[src/rtl/fp32_pkg.sv]
// Field positions, special-value encodings and flag indices for IEEE-754
// single precision, shared by the adder operand-preparation logic.
package fp32_pkg;

  localparam int SIGN_BIT = 31;
  localparam int EXP_MSB  = 30;
  localparam int EXP_LSB  = 23;
  localparam int FRAC_MSB = 22;

  localparam logic [7:0] EXP_ALL1 = 8'hFF;

  // Bit positions inside out_flags = {nan, inf, zero_b, sign_mismatch}
  localparam int FLG_NAN = 3;
  localparam int FLG_INF = 2;
  localparam int FLG_ZB  = 1;
  localparam int FLG_SM  = 0;

  // A shift of 25 or more clears the 24-bit significand plus guard bit.
  localparam int DIFF_SAT_DEFAULT = 25;

endpackage

[src/rtl/fp32_classify.sv]
// Per-operand decode of the exponent/fraction fields into special classes.
// Zero and denormals are both reported as zero; the sign is irrelevant here.
module fp32_classify
  import fp32_pkg::*;
(
  input  logic [EXP_MSB:0] op,
  output logic             is_nan,
  output logic             is_inf,
  output logic             is_zero
);

  logic exp_max;
  logic frac_nz;

  assign exp_max = (op[EXP_MSB:EXP_LSB] == EXP_ALL1);
  assign frac_nz = |op[FRAC_MSB:0];

  assign is_nan  = exp_max &  frac_nz;
  assign is_inf  = exp_max & ~frac_nz;
  assign is_zero = (op[EXP_MSB:EXP_LSB] == '0);

endmodule

[src/rtl/fadd_operand_prep.sv]
// Two-stage operand preparation ahead of the FP adder: stage 1 orders the
// pair by magnitude, stage 2 classifies specials and computes the saturated
// exponent difference. Valid/ready on both sides; the only combinational
// path is out_ready -> in_ready.
module fadd_operand_prep
  import fp32_pkg::*;
#(
  parameter int DIFF_SAT = fp32_pkg::DIFF_SAT_DEFAULT,
  parameter int EXP_W    = 8,
  parameter int FRAC_W   = 23
) (
  input  logic                    clk,
  input  logic                    rst,
  input  logic                    in_valid,
  output logic                    in_ready,
  input  logic [EXP_W+FRAC_W:0]   in_a,
  input  logic [EXP_W+FRAC_W:0]   in_b,
  output logic                    out_valid,
  input  logic                    out_ready,
  output logic [EXP_W+FRAC_W:0]   out_a,
  output logic [EXP_W+FRAC_W:0]   out_b,
  output logic [EXP_W-1:0]        out_diff,
  output logic                    out_swapped,
  output logic [3:0]              out_flags
);

  localparam int OP_W = EXP_W + FRAC_W + 1;
  localparam logic [EXP_W:0]   SAT_WIDE = (EXP_W+1)'(DIFF_SAT);
  localparam logic [EXP_W-1:0] SAT_OUT  = EXP_W'(DIFF_SAT);

  logic            s1_valid;
  logic [OP_W-1:0] s1_a;
  logic [OP_W-1:0] s1_b;
  logic            s1_swapped;

  logic            s2_valid;
  logic [OP_W-1:0] s2_a;
  logic [OP_W-1:0] s2_b;
  logic [EXP_W-1:0] s2_diff;
  logic            s2_swapped;
  logic [3:0]      s2_flags;

  logic s1_adv;
  logic in_fire;
  logic swap;

  logic a_nan, a_inf, a_zero;
  logic b_nan, b_inf, b_zero;
  logic [EXP_W:0]   diff_raw;
  logic [EXP_W-1:0] diff_nxt;
  logic [3:0]       flags_nxt;

  assign s1_adv   = !s2_valid || out_ready;
  assign in_ready = !s1_valid || s1_adv;
  assign in_fire  = in_valid && in_ready;

  // Magnitude compare on {exp, frac}; ties keep the original order.
  assign swap = (in_b[EXP_MSB:0] > in_a[EXP_MSB:0]);

  // Stage 1: capture the ordered pair on every accepted input.
  always_ff @(posedge clk or posedge rst) begin
    if (rst) begin
      s1_valid   <= 1'b0;
      s1_a       <= '0;
      s1_b       <= '0;
      s1_swapped <= 1'b0;
    end else if (in_fire) begin
      s1_valid   <= 1'b1;
      s1_a       <= swap ? in_b : in_a;
      s1_b       <= swap ? in_a : in_b;
      s1_swapped <= swap;
    end else if (s1_adv) begin
      s1_valid   <= 1'b0;
    end
  end

  fp32_classify u_class_a (
    .op      (s1_a[EXP_MSB:0]),
    .is_nan  (a_nan),
    .is_inf  (a_inf),
    .is_zero (a_zero)
  );

  fp32_classify u_class_b (
    .op      (s1_b[EXP_MSB:0]),
    .is_nan  (b_nan),
    .is_inf  (b_inf),
    .is_zero (b_zero)
  );

  // Ordering guarantees exp(A) >= exp(B), so the 9-bit difference never wraps.
  // A zero A forces a zero B, so folding a_zero into zero_b changes nothing.
  always_comb begin
    diff_raw  = {1'b0, s1_a[EXP_MSB:EXP_LSB]} - {1'b0, s1_b[EXP_MSB:EXP_LSB]};
    diff_nxt  = (diff_raw >= SAT_WIDE) ? SAT_OUT : diff_raw[EXP_W-1:0];
    flags_nxt = '0;
    flags_nxt[FLG_NAN] = a_nan | b_nan;
    flags_nxt[FLG_INF] = ~(a_nan | b_nan) & (a_inf | b_inf);
    flags_nxt[FLG_ZB]  = b_zero | a_zero;
    flags_nxt[FLG_SM]  = s1_a[SIGN_BIT] ^ s1_b[SIGN_BIT];
  end

  // Stage 2: advance whenever the output slot is free or being drained;
  // payload is only refreshed when stage 1 actually holds a pair.
  always_ff @(posedge clk or posedge rst) begin
    if (rst) begin
      s2_valid   <= 1'b0;
      s2_a       <= '0;
      s2_b       <= '0;
      s2_diff    <= '0;
      s2_swapped <= 1'b0;
      s2_flags   <= '0;
    end else if (s1_adv) begin
      s2_valid <= s1_valid;
      if (s1_valid) begin
        s2_a       <= s1_a;
        s2_b       <= s1_b;
        s2_diff    <= diff_nxt;
        s2_swapped <= s1_swapped;
        s2_flags   <= flags_nxt;
      end
    end
  end

  assign out_valid   = s2_valid;
  assign out_a       = s2_a;
  assign out_b       = s2_b;
  assign out_diff    = s2_diff;
  assign out_swapped = s2_swapped;
  assign out_flags   = s2_flags;

endmodule

[config.mk]
export PLATFORM = ihp-sg13g2
export DESIGN_NAME = fadd_operand_prep
export DESIGN_NICKNAME = d
export VERILOG_FILES = /design/src/rtl/fp32_pkg.sv /design/src/rtl/fp32_classify.sv /design/src/rtl/fadd_operand_prep.sv
export SDC_FILE = /design/constraint.sdc
export NUM_CORES = 1
export LEC_CHECK = 0
export ABC_AREA = 0
export BUFFER_PORTS_ARGS = -buffer_cell sg13g2_buf_2
export CORE_MARGIN = 25
export CORE_UTILIZATION = 30
export CTS_CLUSTER_SIZE = 6
export DETAILED_ROUTE_END_ITERATION = 6
export SETUP_SLACK_MARGIN = 0.15
export SYNTH_ARGS = -nofsm -noshare
export SYNTH_HDL_FRONTEND = slang
export SYNTH_SLANG_ARGS = --single-unit
[constraint.sdc]
create_clock -name clk -period 4.8 [get_ports clk]
set_clock_uncertainty 0.2 [all_clocks]
set_input_delay 0.96 -clock clk [delete_from_list [all_inputs] [get_ports clk]]
set_output_delay 0.96 -clock clk [all_outputs]
set_load 0.01 [all_outputs]
==> results of run 1 <==
## worst min-delay path, stage by stage, from the launching register on
cell and delay (ns):
dfrbpq_1 0.17, nand2_1 0.03, o21ai_1 0.04
## power groups by stage
stage                     Combinational (uW)  Clock (uW)  Sequential, uW
after floorplan                          393           0            2060
after global placement                   654           0            2080
after detailed placement                 662           0            2080
after CTS                                664        1440            2070
after global routing                     715        1500            2100
final                                    642        1420            2060
## registers in the layout, indices dropped and copies added, names as in the netlist
name         flops
out_valid        1
out_flags        4
out_b           32
s1_swapped       1
out_swapped      1
out_diff         5
s1_valid         1
s1_a            32
s1_b            32
out_a           32
## cells in the mapped netlist, types with 2 or more instances
cell type,instances
nor2b_1,20
nor2_1,23
nor2b_2,2
mux2_2,2
a22oi_1,9
mux2_1,174
or2_1,6
nor4_1,18
and2_1,3
nand3b_1,3
and4_1,5
nor3_1,7
buf_4,5
xor2_1,11
buf_2,10
nand2b_1,30
a21o_1,3
a21oi_1,18
o21ai_1,28
buf_8,2
buf_1,26
nand4_1,10
dfrbpq_1,141
nand2_1,18
a221oi_1,10
nand3_1,4
inv_1,27
xnor2_1,11
## cell type report
class | count | area (um^2)
Tie cell | 3 | 21.8
Clock inverter | 13 | 70.8
Multi-Input combinational cell | 420 | 5660
Timing Repair Buffer | 199 | 1700
Clock buffer | 49 | 1500
Sequential cell | 141 | 6910
Inverter | 27 | 147
Fill cell | 2712 | 27400
## worst max path at each step
stage	slack, ns	start	end
6_report	1.71	in_a[30]	s1_a[11]
2_1_floorplan	1.03	rst	out_a[0]
4_1_cts	1.75	in_a[30]	s1_a[10]
5_1_grt	1.56	in_b[30]	s1_a[12]
3_3_place_gp	1.36	in_a[30]	s1_a[14]
3_5_place_dp	1.34	in_a[30]	s1_a[11]
## per-layer routing
layer	up-vias	GRT usage, %
Metal2	2446	14.1
Metal4	0	0.0759
Metal5	-	0
Metal1	2778	-
Metal3	60	10.4
## logic make-up after synthesis
logic type | Yosys count | share of synthesized area, %
xor+xnor | 22 | 2.42
mux | 176 | 24.3
other cells | 1 | 0.0551
flops | 141 | 52.4
simple gates | 153 | 10.9
compound gates | 69 | 5.41
buf+inv | 71 | 4.49
## stage by stage
stage / util [%] / instance area, um^2 / cells
floorplan: - / 13200 / 635
finish: 36.9 / 16000 / 852
global placement: 33.3 / 14400 / 790
CTS: 36.9 / 16000 / 852
global route: 36.9 / 16000 / 852
detailed placement: 33.3 / 14400 / 790
==> impl_results.md, run 1 <==
- H-tree levels: 5
- Worst-case reg-to-reg path depth: 8
- Pwr/cell area: 258 nW/um^2
- FP Rows: 55
- Io pins: 147
- Pint: 3280 uW
- Gp weighted congestion: ~0.5
- Power Total: 4130 uW
- Worst Path Buf+Inv: 4
- Reg2reg setup slack: around 2.7 ns
- Worst-Skew Late Latency: 0.38 ns
- Failing checks: fanout limit
- Final hold vios: 0
- Via count: 5284
- Syn. warnings: 1
- Vias/cell: 6.20
- Fin crit share: ~64%
- GRT Resource Usage Total: under 10%
- Clock power frac: 34.5%
- First-pass GRT wire length: between 40000 and 50000 um
- DIE HEIGHT: approximately 260 um
- Pleak: ~1.8 uW
- Metal3 WL: between 10000 and 15000 um
- Largest net degree at the start of global routing: 17
- Max Cap Violations: 0
- Sequential fraction of the synthesis area: approximately 52%
- NetSw: 847 uW
- WP data arrival: 3.14 ns
- CTS tree: built
- DRT iter0 DRCs: 221
- FF-to-FF End: s1_b[8]
- Post-DRT Antenna Nets: 0
- Final setup fails: 0
- Hold path startpoint: out_a[27]
- CP Capture Type: register
- CP Cell Sequence: buf_2, or2_1, a221oi_1, inv_1, nor3_1, nand4_1, o21ai_1, buf_1, buf_1, mux2_1, mux2_1
- Core area: approximately 43000 um^2
- Transition time of the tightest slew-check pin: around 0.45 ns
- Most frequent cells in the layout: mux2_1 (174), buf_2 (143), dfrbpq_1 (141), buf_1 (56), inv_1 (40)
- Slew Limit Fails: 0
- GRT overflow: 0
- Combinational group share of total power: between 10% and 20%
- Fraction of layout cells with a size suffix above 1: around a quarter
- Leading area contributor after synthesis: dfrbpq_1
- Number of port buffers: roughly 140
- Reg power frac: 50.0%
- Worst Hold Path EP: out_a[27]
- Die width: about 260 um
- Syn Inst Count: between 600 and 700
- Post_cts resized: 0
- Buffers inserted during post-CTS setup optimization: 0
- Drt drc: 0
- Metal2 WL: between 15000 and 20000 um
- CP Depth: 11
- HPWL Detailed: ~25000 um
- Syn Area/Cell: about 21 um^2
- Avg WL per Cell: ~36 um
- Top_reg_cell synth: dfrbpq_1
- Critical path launch point type: input port
- Hold buffers post-CTS: 0
- Fmax: between 0.3 and 0.4 GHz
- Initial antenna violation count: 0
- Die ar.: 67400 um^2
- DP Worst Slack: 1.34 ns
- Netlist Area Pre-Place: about 13000 um^2
- Setup TNS: 0 ns
- CTS clk-pin slew, worst paths: roughly 0.03 ns
- WHS Path Cells: 2
- Root cell of the clock tree: buf_8
- Final WS setup: between 1.5 and 2 ns
- Worst path slowest cell: o21ai_1
- Crit path kind: input port to register
- Highest Signal Layer: Metal4
- DR pass1 iterations: 4
- Slew margin rel.: ~80%
- Switching share of total power: 20.5%
- Critical-path maximum fanout: 8
- Sink Count: 141
- Status: complete, but fails checks
- Area Overhead vs Synth: 21.6%
- Crit-path max cell delay: a little over 0.4 ns
- Crit path time final: between 3 and 4 ns
- Drt total wl: between 30000 and 40000 um
- Tap cells: 0
- Max-fanout violation count: 1
- Diodes inserted: 0
- CP top delay family: buffers and inverters
- Yosys reg bits: ~140
- Maximum VDD drop: about 4800 uV
- Req. time, crit path: between 4 and 5 ns
- Area contributors post-synth: dfrbpq_1 (52%), mux2_1 (24%), nand2b_1 (2.1%), o21ai_1 (1.9%), nor4_1 (1.5%)
- Vias in the first global route: 5772
- Initial cell density of the core: roughly 30%
- Final net count: roughly 910
- Clock buffers created by TritonCTS: 49
- Fin Hold WS: 0.0786 ns
- RSZ-0062 raised after global routing: false
- Leading cell type in the layout, fill and taps excluded: mux2_1
- Synth cell types: 35
- Synth top area share: a little over half
- DR WL Metal4: approximately 550 um
- Critical R2R Launch: s1_valid
- Deepest clock path buffer count: 3
- Worst min path class: register to register
(Power assumes the default switching activity.)
==> inputs of run 2 (changes only) <==
Clock period 4.8 ns to 2.9 ns, I/O delays scaled along.
==> run 2 against run 1 <==
Compared with the run above: the flow still finishes with violations (fanout limit); via count fell by 0.61%; total power increased by 66%; highest routed layer unchanged; non-clock buffer count increased by 6; setup slack lost 1.1 ns; design area rose by 0.31%; first-iteration DRC count is 1.4% higher; combinational power rose by 67%; sequential power rose by 66%.
==> impl_results.md, run 2 (synthesis gave the netlist of run 1 again) <==
- Flip-flop and latch area: 6910 um^2 (unchanged)
- Number of port buffers: 143 (unchanged)
- Buffers inserted during post-CTS setup optimization: 0 (unchanged)
- Crit-path max cell delay: 0.30 ns (was 0.41 ns)
- Clock buffers created by TritonCTS: 49 (unchanged)
- Critical path launch point type: input port (unchanged)
- DR pass1 iterations: 4 (unchanged)
- CTS tree: built (unchanged)
- FP Rows: 55 (unchanged)
- Die width: 260 um (unchanged)
- DIE HEIGHT: 260 um (unchanged)
- Io pins: 147 (unchanged)
- Pwr/cell area: 426 nW/um^2 (was 258 nW/um^2)
- Final net count: 915 (was 909)
- Die ar.: 67400 um^2 (unchanged)
- WP data arrival: 2.34 ns (was 3.14 ns)
- FF-to-FF End: out_diff[2] (was s1_b[8])
- Req. time, crit path: 2.97 ns (was 4.85 ns)
- Initial cell density of the core: 30.3% (unchanged)
- Largest net degree at the start of global routing: 17 (unchanged)
- Initial antenna violation count: 0 (unchanged)
- Worst-case reg-to-reg path depth: 9 (was 8)
- GRT Resource Usage Total: 5.95% (was 6.04%)
- DR WL Metal4: 230 um (was 550 um)
- Reg2reg setup slack: 1.00 ns (was 2.65 ns)
- RSZ-0062 raised after global routing: false (unchanged)
- Avg WL per Cell: 35.6 um (was 36.1 um)
- Max-fanout violation count: 1 (unchanged)
- GRT overflow: 0 (unchanged)
- DRT iter0 DRCs: 224 (was 221)
- Worst path slowest cell: o21ai_1 (unchanged)
- Area Overhead vs Synth: 22.0% (was 21.6%)
- Final setup fails: 0 (unchanged)
- Vias/cell: 6.12 (was 6.20)
- Vias in the first global route: 5672 (was 5772)
- Drt drc: 0 (unchanged)
- HPWL Detailed: 24200 um (was 24800 um)
- Most common cell on crit path: mux2_1
- Status: complete, but fails checks (unchanged)
- WHS Path Cells: 2 (unchanged)
- Core Util, Final: 37.0% (was 36.9%)
- Root cell of the clock tree: buf_8 (unchanged)
- Layout Cells excl Fill: 858 (was 852)
- Critical-path maximum fanout: 5 (was 8)
- Worst min path class: register to register (unchanged)
- Slew margin rel.: 86.3% (was 81.9%)
- Deepest clock path buffer count: 3 (unchanged)
- Max Cap Violations: 0 (unchanged)
- CP Capture Type: register (unchanged)
- Placed Cells: 796 (was 790)
- Hold path startpoint: out_flags[0] (was out_a[27])
- H-tree levels: 5 (unchanged)
- Crit path kind: input port to register (unchanged)
- Worst Hold Path EP: out_flags[0] (was out_a[27])
- CP Cell Sequence: buf_2, or2_1, a221oi_1, inv_1, nor3_1, nand4_1, o21ai_1, buf_1, mux2_1, mux2_1 (was buf_2, or2_1, a221oi_1, inv_1, nor3_1, nand4_1, o21ai_1, buf_1, buf_1, mux2_1, mux2_1)
- Metal2 WL: 16100 um (was 15500 um)
- CP top delay family: simple AND/OR/NAND/NOR gates (was buffers and inverters)
- Most frequent cells in the layout: mux2_1 (174), buf_2 (145), dfrbpq_1 (141), buf_1 (60), inv_1 (39) (was mux2_1 (174), buf_2 (143), dfrbpq_1 (141), buf_1 (56), inv_1 (40))
- First-pass GRT wire length: 44600 um (was 45200 um)
- Failing checks: fanout limit (unchanged)
- Drt total wl: 30500 um (was 30800 um)
- Core area: 43400 um^2 (unchanged)
- Gp weighted congestion: 0.523 (was 0.515)
- Via count: 5252 (was 5284)
- Pleak: 1.82 uW (about the same)
- Metal3 WL: 14200 um (was 14700 um)
- Final hold vios: 0 (unchanged)
- Transition time of the tightest slew-check pin: 0.345 ns (was 0.453 ns)
- Post_cts resized: 0 (unchanged)
- Fillcell total: 2693 (was 2712)
- Worst Path Buf+Inv: 3 (was 4)
- Fin crit share: approximately four fifths
- Critical R2R Launch: s1_b[25] (was s1_valid)
- Post-DRT Antenna Nets: 0 (unchanged)
- Fmax: 0.441 GHz
- Slew Limit Fails: 0 (unchanged)
- Leading cell type in the layout, fill and taps excluded: mux2_1 (unchanged)
- Maximum VDD drop: 3880 uV (was 4800 uV)
- Tap cells: 0 (unchanged)
- Crit path time final: ~2.3 ns
- Worst-Skew Late Latency: 0.39 ns (was 0.38 ns)
- Diodes inserted: 0 (unchanged)
- Fraction of layout cells with a size suffix above 1: 23.5% (was 23.4%)
- Hold buffers post-CTS: 0 (unchanged)
- Setup TNS: 0 ns (unchanged)
- Sink Count: 141 (unchanged)
- Area occupied by multi-input gates: 5660 um^2 (unchanged)
- CTS clk-pin slew, worst paths: 0.03 ns (about the same)
## run 2: report_power, final
part,internal (uW),total [uW],switching (uW)
logic,594,1070,473
clock network,1650,2370,720
registers,3190,3410,218
total,5430,6840,1410
## run 2: metal layers
layer	track usage, %	part of all wire (%)
Metal4	0	0.75
Metal2	14.3	53
Metal3	9.94	47
Metal5	0	0
## run 2: stage by stage
stage	worst slack [ns]	total power, uW	hold WS [ns]	area (um^2)
finish	0.633	6840	0.0805	16100
global route	0.442	7150	0.0580	16100
CTS	0.543	6910	0.0823	16100
detailed placement	0.141	4530	0.0753	14500
global placement	0.0864	4520	0.0733	14500
floorplan	0.683	4050	0.0819	13200
## run 2: layout make-up
cell class	count	share of cell area, %
clock inverter	13	0.440
multi-input combinational	420	35.3
inverter	27	0.926
sequential	141	43.0
clock buffer	49	9.36
timing repair buffer	205	10.9
tie	3	0.136
## run 2: worst reg2reg max path, stage delays in order, from the launching register on
cell      delay (ns)
dfrbpq_1        0.20
buf_1           0.17
or2_1           0.13
a221oi_1        0.09
nor4_2          0.24
a21oi_2         0.11
or3_1           0.15
a221oi_1        0.28
nand2b_2        0.10
o21ai_1         0.10
## run 2: how the worst max path moves through the flow
| stage | start | end | slack (ns) | cells after the start |
|---|---|---|---|---|
| floorplan | rst | out_a[0] | 0.68 | 1 |
| global placement | in_a[30] | s1_a[13] | 0.09 | 10 |
| detailed placement | in_a[30] | s1_a[5] | 0.14 | 10 |
| CTS | in_a[30] | s1_a[13] | 0.54 | 10 |
| global route | in_a[30] | s1_a[21] | 0.44 | 9 |
| finish | in_a[30] | s1_a[13] | 0.63 | 10 |
